[config.mk]
export PLATFORM = ihp-sg13g2
export DESIGN_NAME = weighted_sum_accumulator_flat
export DESIGN_NICKNAME = d
export VERILOG_FILES = /design/src/rtl/weighted_sum_accumulator_if.sv /design/src/rtl/weighted_sum_accumulator.sv /design/src/flat_wrapper.sv
export SDC_FILE = /design/constraint.sdc
export NUM_CORES = 1
export LEC_CHECK = 0
export BUFFER_PORTS_ARGS = -buffer_cell sg13g2_buf_4
export CORE_UTILIZATION = 35
export CTS_BUF_LIST = sg13g2_buf_8
export DETAILED_ROUTE_END_ITERATION = 10
export GPL_ROUTABILITY_DRIVEN = 0
export GPL_TIMING_DRIVEN = 0
export HOLD_SLACK_MARGIN = 0.02
export PLACE_DENSITY = 0.62
export SYNTH_ARGS = -nofsm -noshare
export SYNTH_HDL_FRONTEND = slang
export SYNTH_SLANG_ARGS = --single-unit
[constraint.sdc]
create_clock -name clk -period 4.47 [get_ports clk]
set_input_delay 0.894 -clock clk [delete_from_list [all_inputs] [get_ports clk]]
set_output_delay 0.894 -clock clk [all_outputs]
set_load 0.05 [all_outputs]
[src/rtl/weighted_sum_accumulator_if.sv]
// Handshake bundle between the weighted product stage, the frame accumulator and its consumer.
// The master modport is the side that feeds samples and takes results; the slave modport is the accumulator.
interface weighted_sum_accumulator_if #(
    parameter int IN_W  = 16,
    parameter int ACC_W = 24,
    parameter int CNT_W = 3
);
    logic             in_valid;
    logic             in_ready;
    logic [IN_W-1:0]  in_data;
    logic             flush;
    logic             out_valid;
    logic             out_ready;
    logic [ACC_W-1:0] out_sum;
    logic [CNT_W-1:0] out_count;
    logic             out_sat;

    modport master (
        output in_valid, in_data, flush, out_ready,
        input  in_ready, out_valid, out_sum, out_count, out_sat
    );

    modport slave (
        input  in_valid, in_data, flush, out_ready,
        output in_ready, out_valid, out_sum, out_count, out_sat
    );
endinterface

[src/rtl/weighted_sum_accumulator.sv]
// Frame accumulator: sums up to COUNT unsigned product words into a saturating total,
// closes the frame on the COUNT-th sample or on an early flush, and holds the result until taken.
module weighted_sum_accumulator #(
    parameter int IN_W  = 16,
    parameter int ACC_W = 24,
    parameter int COUNT = 4,
    parameter int CNT_W = 3
) (
    input logic clk,
    input logic rst,
    weighted_sum_accumulator_if.slave bus
);
    typedef enum logic {ACCUM = 1'b0, HOLD = 1'b1} state_t;

    state_t           state, state_next;
    logic [ACC_W-1:0] acc, acc_next, acc_upd;
    logic [CNT_W-1:0] cnt, cnt_next, cnt_upd;
    logic             sat, sat_next, sat_upd;
    logic [ACC_W:0]   add_res;
    logic             accept, close, ready_int;
    logic [ACC_W-1:0] sum_reg;
    logic [CNT_W-1:0] count_reg;
    logic             sat_reg;

    // Returns {overflow, value}; value clamps to all ones when the carry out is set.
    function automatic logic [ACC_W:0] sat_add(input logic [ACC_W-1:0] a, input logic [IN_W-1:0] b);
        logic [ACC_W:0] s;
        s = {1'b0, a} + {{(ACC_W + 1 - IN_W){1'b0}}, b};
        if (s[ACC_W]) begin
            return {1'b1, {ACC_W{1'b1}}};
        end
        return s;
    endfunction

    assign ready_int = (state == ACCUM) && !rst;
    assign accept    = bus.in_valid && ready_int;
    assign add_res   = sat_add(acc, bus.in_data);

    always_comb begin
        acc_upd    = acc;
        cnt_upd    = cnt;
        sat_upd    = sat;
        state_next = state;
        acc_next   = acc;
        cnt_next   = cnt;
        sat_next   = sat;
        close      = 1'b0;
        if (accept) begin
            acc_upd = add_res[ACC_W-1:0];
            cnt_upd = cnt + CNT_W'(1);
            sat_upd = sat | add_res[ACC_W];
        end
        case (state)
            ACCUM: begin
                acc_next = acc_upd;
                cnt_next = cnt_upd;
                sat_next = sat_upd;
                // An empty frame is never closed, even on flush.
                close = (accept && (cnt_upd == CNT_W'(COUNT))) ||
                        (bus.flush && (cnt_upd != '0));
                if (close) begin
                    state_next = HOLD;
                end
            end
            HOLD: begin
                if (bus.out_ready) begin
                    state_next = ACCUM;
                    acc_next   = '0;
                    cnt_next   = '0;
                    sat_next   = 1'b0;
                end
            end
            default: state_next = ACCUM;
        endcase
    end

    always_ff @(posedge clk) begin
        if (rst) begin
            state     <= ACCUM;
            acc       <= '0;
            cnt       <= '0;
            sat       <= 1'b0;
            sum_reg   <= '0;
            count_reg <= '0;
            sat_reg   <= 1'b0;
        end else begin
            state <= state_next;
            acc   <= acc_next;
            cnt   <= cnt_next;
            sat   <= sat_next;
            if (close) begin
                sum_reg   <= acc_upd;
                count_reg <= cnt_upd;
                sat_reg   <= sat_upd;
            end
        end
    end

    assign bus.in_ready  = ready_int;
    assign bus.out_valid = (state == HOLD);
    assign bus.out_sum   = sum_reg;
    assign bus.out_count = count_reg;
    assign bus.out_sat   = sat_reg;
endmodule

[src/flat_wrapper.sv]
// flat-port wrapper written by rule: the top's interface ports become plain ports
module weighted_sum_accumulator_flat 
#(
    parameter int IN_W  = 16,
    parameter int ACC_W = 24,
    parameter int COUNT = 4,
    parameter int CNT_W = 3
)
  (clk, rst, bus_in_valid, bus_in_data, bus_flush, bus_out_ready, bus_in_ready, bus_out_valid, bus_out_sum, bus_out_count, bus_out_sat);
  weighted_sum_accumulator_if #(.IN_W(IN_W), .ACC_W(ACC_W), .CNT_W(CNT_W)) bus_i ();
  input logic clk;
  input logic rst;
  input wire logic [$bits(bus_i.in_valid)-1:0] bus_in_valid;
  input wire logic [$bits(bus_i.in_data)-1:0] bus_in_data;
  input wire logic [$bits(bus_i.flush)-1:0] bus_flush;
  input wire logic [$bits(bus_i.out_ready)-1:0] bus_out_ready;
  output wire logic [$bits(bus_i.in_ready)-1:0] bus_in_ready;
  output wire logic [$bits(bus_i.out_valid)-1:0] bus_out_valid;
  output wire logic [$bits(bus_i.out_sum)-1:0] bus_out_sum;
  output wire logic [$bits(bus_i.out_count)-1:0] bus_out_count;
  output wire logic [$bits(bus_i.out_sat)-1:0] bus_out_sat;
  assign bus_i.in_valid = bus_in_valid;
  assign bus_i.in_data = bus_in_data;
  assign bus_i.flush = bus_flush;
  assign bus_i.out_ready = bus_out_ready;
  assign bus_in_ready = bus_i.in_ready;
  assign bus_out_valid = bus_i.out_valid;
  assign bus_out_sum = bus_i.out_sum;
  assign bus_out_count = bus_i.out_count;
  assign bus_out_sat = bus_i.out_sat;
  weighted_sum_accumulator #(.IN_W(IN_W), .ACC_W(ACC_W), .COUNT(COUNT), .CNT_W(CNT_W)) u_core (.clk(clk), .rst(rst), .bus(bus_i));
endmodule
[ihp-sg13g2_excerpts/config.mk]
# From ihp-sg13g2/config.mk (excerpt)
# The design's config.mk overrides what is set with ?=.
export DONT_USE_CELLS += \
sg13g2_lgcp_1 \
sg13g2_sighold \
sg13g2_slgcp_1 \
sg13g2_dfrbp_2
export CORE_MARGIN ?= 17.5
export PLACE_DENSITY ?= 0.65
export MIN_ROUTING_LAYER    ?= Metal2
export MAX_ROUTING_LAYER    ?= Metal5
[ihp-sg13g2_excerpts/tech.lef]
# From ihp-sg13g2/lef/sg13g2_tech.lef (excerpt)
LAYER Metal2
  TYPE ROUTING ;
  DIRECTION VERTICAL ;
  PITCH 0.48 ;
  WIDTH 0.20 ;
END Metal2
LAYER Metal3
  TYPE ROUTING ;
  DIRECTION HORIZONTAL ;
  PITCH 0.42 ;
  WIDTH 0.20 ;
END Metal3
LAYER Metal4
  TYPE ROUTING ;
  DIRECTION VERTICAL ;
  PITCH 0.48 ;
  WIDTH 0.20 ;
END Metal4
LAYER Metal5
  TYPE ROUTING ;
  DIRECTION HORIZONTAL ;
  PITCH 0.42 ;
  WIDTH 0.20 ;
END Metal5
# From ihp-sg13g2/lef/sg13g2_stdcell.lef (excerpt)
SITE CoreSite
  CLASS CORE ;
  SIZE 0.48 BY 3.78 ;
END CoreSite
[ihp-sg13g2_excerpts/setRC.tcl]
# From ihp-sg13g2/setRC.tcl (excerpt)
# Resistance in kohm and capacitance in pF, per um of wire. Final timing uses extracted values instead.
set_layer_rc -layer Metal2 -resistance 2.53519E-03 -capacitance 1.69121E-04
set_layer_rc -layer Metal3 -resistance 1.54329E-03 -capacitance 1.82832E-04
set_layer_rc -layer Metal4 -resistance 6.31424E-04 -capacitance 1.66454E-04
set_layer_rc -layer Metal5 -resistance 6.84051E-04 -capacitance 8.57431E-05
set_wire_rc -signal -resistance 2.07259E-03 -capacitance 1.73072E-04
set_wire_rc -clock -resistance 2.48603E-03 -capacitance 1.44812E-04
[ihp-sg13g2_excerpts/cells.lib]
/* Excerpt of the cell library that the flow read, with its values unchanged. Cells: for some kinds
   of gate, the type with the most instances after synthesis. It also covers part of the worst setup
   path after layout. Delay tables are given for some arcs of that path, cut to the rows and columns
   near its slews and loads. Everything else is left out. */
/* ihp-sg13g2/lib/sg13g2_stdcell_typ_1p20V_25C.lib */
library (sg13g2_stdcell_typ_1p20V_25C) {
  delay_model : table_lookup;
  capacitive_load_unit (1,pf);
  leakage_power_unit : "1pW";
  time_unit : "1ns";
  voltage_unit : "1V";
  nom_temperature : 25;
  nom_voltage : 1.2;
  operating_conditions (sg13g2_stdcell_typ_1p20V_25C) {
    process : 1;
    temperature : 25;
    voltage : 1.2;
  }
  lu_table_template (TIMING_DELAY_7x7ds1) {
    variable_1 : input_net_transition;
    variable_2 : total_output_net_capacitance;
  }
  cell (sg13g2_a21oi_1) {
    area : 9.072;
    cell_leakage_power : 114.477;
    pin (Y) {
      direction : "output";
      function : "!((A1*A2)+B1)";
    }
    pin (A1) {
      direction : "input";
      capacitance : 0.00301392;
    }
    pin (A2) {
      direction : "input";
      capacitance : 0.00304949;
    }
    pin (B1) {
      direction : "input";
      capacitance : 0.00287829;
    }
  }
  cell (sg13g2_buf_1) {
    area : 7.2576;
    pin (X) {
      direction : "output";
      function : "A";
      timing () {
        related_pin : "A";
        timing_sense : positive_unate;
        timing_type : combinational;
        cell_rise (TIMING_DELAY_7x7ds1) {
          index_1 ("0.0186, 0.0966, 0.174, 0.3294, 0.6408");
          index_2 ("0.001, 0.0234, 0.039, 0.0648");
          values ( \
            "0.0497009, 0.115315, 0.158891, 0.230819", \
            "0.0829743, 0.149228, 0.192875, 0.26469", \
            "0.103788, 0.170779, 0.214343, 0.286279", \
            "0.132908, 0.202704, 0.246186, 0.317797", \
            "0.172056, 0.249008, 0.292117, 0.363637" \
          );
        }
      }
    }
    pin (A) {
      direction : "input";
      capacitance : 0.00226339;
    }
  }
  cell (sg13g2_buf_2) {
    area : 9.072;
    pin (X) {
      direction : "output";
      function : "A";
      timing () {
        related_pin : "A";
        timing_sense : positive_unate;
        timing_type : combinational;
        cell_fall (TIMING_DELAY_7x7ds1) {
          index_1 ("0.0186, 0.0966");
          index_2 ("0.001, 0.0468, 0.078");
          values ( \
            "0.0610477, 0.122568, 0.157706", \
            "0.0973287, 0.160149, 0.195372" \
          );
        }
      }
    }
    pin (A) {
      direction : "input";
      capacitance : 0.00261926;
    }
  }
  cell (sg13g2_buf_4) {
    area : 14.5152;
    pin (X) {
      direction : "output";
      function : "A";
      timing () {
        related_pin : "A";
        timing_sense : positive_unate;
        timing_type : combinational;
        cell_rise (TIMING_DELAY_7x7ds1) {
          index_1 ("0.0186, 0.0966, 0.174");
          index_2 ("0.001, 0.0936, 0.156");
          values ( \
            "0.0708627, 0.146472, 0.190494", \
            "0.112562, 0.189354, 0.233147", \
            "0.142069, 0.221334, 0.264958" \
          );
        }
      }
    }
    pin (A) {
      direction : "input";
      capacitance : 0.00370215;
    }
  }
  cell (sg13g2_dfrbpq_1) {
    area : 48.9888;
    cell_leakage_power : 510.516;
    pin (Q) {
      direction : "output";
      function : "IQ";
    }
    pin (CLK) {
      direction : "input";
      capacitance : 0.00276968;
    }
    pin (D) {
      direction : "input";
      capacitance : 0.00141962;
    }
    pin (RESET_B) {
      direction : "input";
      capacitance : 0.00508666;
    }
    ff (IQ,IQN) {
      clear : "RESET_B'";
      clocked_on : "CLK";
      next_state : "D";
    }
  }
  cell (sg13g2_inv_1) {
    area : 5.4432;
    pin (Y) {
      direction : "output";
      function : "!(A)";
      timing () {
        related_pin : "A";
        timing_sense : negative_unate;
        timing_type : combinational;
        cell_rise (TIMING_DELAY_7x7ds1) {
          index_1 ("0.0186, 0.0966, 0.174, 0.3294");
          index_2 ("0.001, 0.0234");
          values ( \
            "0.0205647, 0.0848969", \
            "0.0398334, 0.127379", \
            "0.0494593, 0.16103", \
            "0.06145, 0.213087" \
          );
        }
      }
    }
    pin (A) {
      direction : "input";
      capacitance : 0.00286745;
    }
  }
  cell (sg13g2_nand2_1) {
    area : 7.2576;
    cell_leakage_power : 81.2456;
    pin (Y) {
      direction : "output";
      function : "!(A*B)";
      timing () {
        related_pin : "B";
        timing_sense : negative_unate;
        timing_type : combinational;
        cell_fall (TIMING_DELAY_7x7ds1) {
          index_1 ("0.0186, 0.0966");
          index_2 ("0.0234, 0.039");
          values ( \
            "0.128175, 0.191859", \
            "0.16506, 0.229528" \
          );
        }
      }
    }
    pin (A) {
      direction : "input";
      capacitance : 0.00288593;
    }
    pin (B) {
      direction : "input";
      capacitance : 0.00297812;
    }
  }
  cell (sg13g2_nor2_1) {
    area : 7.2576;
    cell_leakage_power : 82.9235;
    pin (Y) {
      direction : "output";
      function : "!(A+B)";
    }
    pin (A) {
      direction : "input";
      capacitance : 0.00304068;
    }
    pin (B) {
      direction : "input";
      capacitance : 0.00291906;
    }
  }
  cell (sg13g2_o21ai_1) {
    area : 9.072;
    cell_leakage_power : 126.64;
    pin (Y) {
      direction : "output";
      function : "!((A1+A2)*B1)";
    }
    pin (A1) {
      direction : "input";
      capacitance : 0.00337155;
    }
    pin (A2) {
      direction : "input";
      capacitance : 0.0033406;
    }
    pin (B1) {
      direction : "input";
      capacitance : 0.00320963;
    }
  }
}
* Yosys cells after proc, flatten, opt, wreduce, memory -nomap -nowiden
Cells that the tools add are included.
Widths: inputs -> output; s select.
** Word-level totals
- Output and inout port bits :: 30
- Logic and storage cells :: 36
- Latch bits :: 0
- Bits in read-only memories :: 0
- Bits in writable memories :: 0
- Flip-flop bits (word level) :: 57
- Memories kept :: 0
** Operators by class
- Bitwise gates (word level) :: 2
- Magnitude comparators :: 0
- Eq/ne operators :: 2
- $add $sub $neg :: 2
- Multiply operators :: 0
- Muxes and demuxes :: 16
- Shift-type cells :: 0
- Reduce and logical (&&, ||, !) cells :: 7
- Divide/modulo/power cells :: 0
** Operators with widths (count)
- $mux 25 :: 2
- $mux 24 :: 2
- $pmux 24 s2 :: 1
- $add 24x16->25 :: 1
- $mux 1 :: 6
- $mux 3 :: 2
- $pmux 3 s2 :: 1
- $logic_and 1x1->1 :: 4
- $pmux 1 s2 :: 2
- $add 3x1->3 const B :: 1
- $eq 3x3->1 const B :: 1
- $reduce_bool 3->1 :: 1
- $ne 2x2->1 const B :: 1
- $logic_not 1->1 :: 1
- $logic_or 1x1->1 :: 1
- $not 1->1 :: 1
- $or 1x1->1 :: 1

* Depth between registers and ports, before layout
- Word-level depth :: 9
- Depth in mapped cells :: 14
- Mapped depth without buffers :: 10

* Worst setup path after synthesis
OpenSTA, ideal clock, no wires.
- Path kind :: input-to-output
- Start point :: in rst
- End point :: out bus_in_ready
- Stages on the path :: 6
- Slack :: 1930 ps
- Arrival :: 1646 ps
- Cell sequence :: buf_2 inv_1 nand2_1 inv_1 buf_1 buf_1
** Between the ends
- Longest elaborated chain between the ends :: 2
** Ends and longest elaborated chain
- from (decl) :: RTL line flat_wrapper.sv:12 : input logic rst;
- $logic_not 1->1 :: RTL line weighted_sum_accumulator.sv:35 : assign ready_int = (state == ACCUM) && !rst;
- $logic_and 1x1->1 :: RTL line weighted_sum_accumulator.sv:35
- to (decl) :: RTL line flat_wrapper.sv:17 : output wire logic [$bits(bus_i.in_ready)-1:0] bus_in_ready;
No other way between the ends.

* Worst setup path in the final report
Same ends and word-level chain as after synthesis.

* Use of the excerpt's cells after synthesis
** Cells by type
- nor2_1 :: count 59, area of all instances 428.2 sq um
- a21oi_1 :: count 58, area of all instances 526.2 sq um
- dfrbpq_1 :: count 57, area of all instances 2792.4 sq um
- o21ai_1 :: count 55, area of all instances 499.0 sq um
- nand2_1 :: count 54, area of all instances 391.9 sq um
- inv_1 :: count 27, area of all instances 147.0 sq um
- buf_1 :: count 25, area of all instances 181.4 sq um
- buf_4 :: count 6, area of all instances 87.1 sq um
- buf_2 :: count 4, area of all instances 36.3 sq um
- types not in the excerpt (28) :: count 173, area of all instances 2191.5 sq um
- all cells :: count 518, area of all instances 7280.9 sq um

* Cell delays on the worst setup path of the routed design
Loads are pin plus wire capacitance. Wire resistance can move a delay away from a plain table lookup.
** Launch
- Path kind :: input-to-output
- Arrival at the input port :: 0.8940 ns
** Arcs
- buf_2 :: pins A -> X, edge in and out fall -> fall, input wire delay 0.0000 ns, input slew 0.0001 ns, fanout 8, load capacitance 0.0462 pF, arc delay 0.1121 ns
- inv_1 :: pins A -> Y, edge in and out fall -> rise, input wire delay 0.0009 ns, input slew 0.0814 ns, fanout 2, load capacitance 0.0066 pF, arc delay 0.0569 ns
- nand2_1 :: pins B -> Y, edge in and out rise -> fall, input wire delay 0.0000 ns, input slew 0.0451 ns, fanout 6, load capacitance 0.0358 pF, arc delay 0.1914 ns
- inv_1 :: pins A -> Y, edge in and out fall -> rise, input wire delay 0.0001 ns, input slew 0.2096 ns, fanout 2, load capacitance 0.0063 pF, arc delay 0.0809 ns
- buf_1 :: pins A -> X, edge in and out rise -> rise, input wire delay 0.0000 ns, input slew 0.0643 ns, fanout 3, load capacitance 0.0223 pF, arc delay 0.1318 ns
- buf_1 :: pins A -> X, edge in and out rise -> rise, input wire delay 0.0003 ns, input slew 0.0985 ns, fanout 8, load capacitance 0.0496 pF, arc delay 0.2223 ns
- buf_1 :: pins A -> X, edge in and out rise -> rise, input wire delay 0.0004 ns, input slew 0.2066 ns, fanout 3, load capacitance 0.0178 pF, arc delay 0.1604 ns
- buf_4 :: pins A -> X, edge in and out rise -> rise, input wire delay 0.0005 ns, input slew 0.0830 ns, fanout 1, load capacitance 0.0518 pF, arc delay 0.1469 ns
** End of the path
- Arrival :: 1.9995 ns
- Required time :: 3.5760 ns
- Slack :: 1.5765 ns

==> metrics.txt <==
count leader, synth=nor2_1; IO buf count=41; initial antenna violation count=0; Initial Util=36.3%; CP delay by family, top=buffers and inverters; Wirelength per Cell=25.9 um; GR Overflow Total=0; Routed Metal3 length=slightly below 8 mm; CORE AREA=around 20000 sq um; Syn Area/Cell=about 14 sq um; maximum buffer depth of the clock tree=2; largest net degree at the start of global routing=17; synthesized area=7280 sq um; fillers=1242; kind of critical path=in -> out; Synth Warn #=1; post-synthesis sequential area ratio=about two fifths; DRC=0; slowest CP cell=buf_1; Pwr Density=approximately 160 nW/um^2; DP Wirelength=between 10 and 15 mm; Initial DRC Count=243; #FFs+latches synth=57; WP buf/inv=7; # IOs=between 50 and 60; cts bufs inserted=17; via count=4047; CP arrival=approximately 2.0 ns; Post-CTS Resized=0; worst hold path class=reg -> reg; worst-path fanout max=8; Clock Skew=0.00640 ns; row count=37; Die ar.=32100 sq um; peak supply drop=between 3 and 4 mV; Final ANT Viol Nets=0; post-route setup TNS=0 ns; Worst path max stage delay=0.22 ns; Pleak=about 750 nW; Post-Synthesis Cells=518; commonest cells in the netlist=nor2_1 (59), a21oi_1 (58), dfrbpq_1 (57); Post-CTS Setup Repair Bufs=0; layout net count=around 670; DP Area=around 8400 sq um; RSZ-0062 raised after global routing=false; max-cap check violation count=0; fin area=just under 9000 sq um; synthesis-to-finish area growth=21.6%; leading post-synthesis cells by cell area=dfrbpq_1 (38%), a21oi_1 (7.2%), o21ai_1 (6.9%); failing checks=fanout limit; final WL=about 17 mm; number of global-route vias before repair=3886; global-route wire length before repair=~26 mm; Ant. Diodes=0; Final Hold Vio Count=0; hold_buf cts=0; fmax=approximately 0.35 GHz; Vias/cell=just over 6; drt pass-1 iters=4; clock root buffer=buf_8; crit end category=primary output; final setup vio count=0; # Taps=0; # H-tree levels=4; max-fanout violation count=1; Max Slew Vio Count=0; die height=179 um; largest area contributor in the netlist=dfrbpq_1; Unique masters post-synth=37; Main synth FF type=dfrbpq_1; Die Width=between 150 and 200 um; Worst-path clk slew=around 0.03 ns; required time of the worst setup path=between 3 and 4 ns; Final period util=between 60% and 70%; share of layout cells above drive strength 1=between 10% and 20%; result of the run=finished with violations; Slew headroom=a little under nine tenths; worst skew pair latency=0.22 ns; final worst path period need=~2.9 ns; Metal4 routed WL=837 um; pre-CTS setup slack=1.39 ns; Final Power=0.00141 W; actual slew at the worst max-slew pin=~0.37 ns; CTS tree=done; total track usage=~7.2%; wire length on Metal2=8.47 mm; CP most frequent cell=buf_1; top cell type's share of synthesized area=about two fifths; setup ws final=1.58 ns; Worst setup SP type=input pin; clk sinks=between 50 and 60; critical-path cell list=buf_2 -> inv_1 -> nand2_1 -> inv_1 -> buf_1 -> buf_1 -> buf_1 -> buf_4
[final timing paths]
path,from,to,slack (ns),cells after the start
max,rst,bus_in_ready,1.58,8
min reg2reg,u_core.bus.out_sum[18],u_core.bus.out_sum[18],0.29,2
max reg2reg,u_core.acc[2],u_core.bus.out_sum[3],2.01,14
min,u_core.bus.out_sum[18],u_core.bus.out_sum[18],0.29,2
[cell usage in the layout (no fill, tap or decap), types with 5 or more instances in the layout]
cell	synthesis	layout
nand4_1	14	14
or2_1	7	7
xnor2_1	13	13
inv_1	27	34
dfrbpq_1	57	57
nand2_1	54	54
nor3_1	8	8
a21oi_2	8	8
nand3_1	25	25
a221oi_1	17	17
buf_4	6	47
a21oi_1	58	58
nand2b_1	7	7
nor2_1	59	59
nand3b_1	7	7
a22oi_1	8	8
buf_1	25	43
a21o_1	5	5
and2_1	8	8
tiehi	1	57
o21ai_1	55	55
xor2_1	6	6
buf_8	8	25
[metrics by stage]
stage | hold slack (ns) | util [%] | cells
2_1_floorplan | 0.279 | - | 574
3_3_place_gp | 0.279 | 41.3 | 615
3_5_place_dp | 0.286 | 41.9 | 633
4_1_cts | 0.293 | 44.1 | 657
5_1_grt | 0.309 | 44.1 | 657
6_report | 0.288 | 44.1 | 657
[metal layers]
metal	track usage, %	share of wire, %
Metal2	17.7	50
Metal3	11.7	45
Metal4	0.0561	4.9
Metal5	0	0.059
[logic make-up after synthesis]
family	share of synthesized area [%]
AO/OA/AOI/OAI	21.5
other	0.0997
flip-flops	38.4
AND/OR/NAND/NOR	25.8
buffers and inverters	9.42
multiplexers	0.997
XOR/XNOR	3.79
[worst register-to-register path: cells and delay by family (launching register included)]
kind / cells / stage delay (ns)
compound gates: 6 / 1.02
simple gates: 4 / 0.55
buf+inv: 4 / 0.58
flops: 1 / 0.19
[area by class of cell]
cell class	instances	area, sq um	share of cell area, %
Multi-Input combinational cell	389	3800	42.9
Timing Repair Buffer	59	726	8.20
Sequential cell	57	2790	31.5
Clock inverter	7	38.1	0.430
Buffer	44	539	6.09
Clock buffer	17	401	4.53
Tie cell	57	414	4.67
Inverter	27	147	1.66
[where the power goes]
| group | switching, W | internal (W) |
|---|---|---|
| Combinational | 0.000140 | 0.0000815 |
| Sequential | 0.0000115 | 0.000725 |
| Clock | 0.000167 | 0.000281 |
| Total | 0.000319 | 0.00109 |
Power figures use the tool's default switching activity.
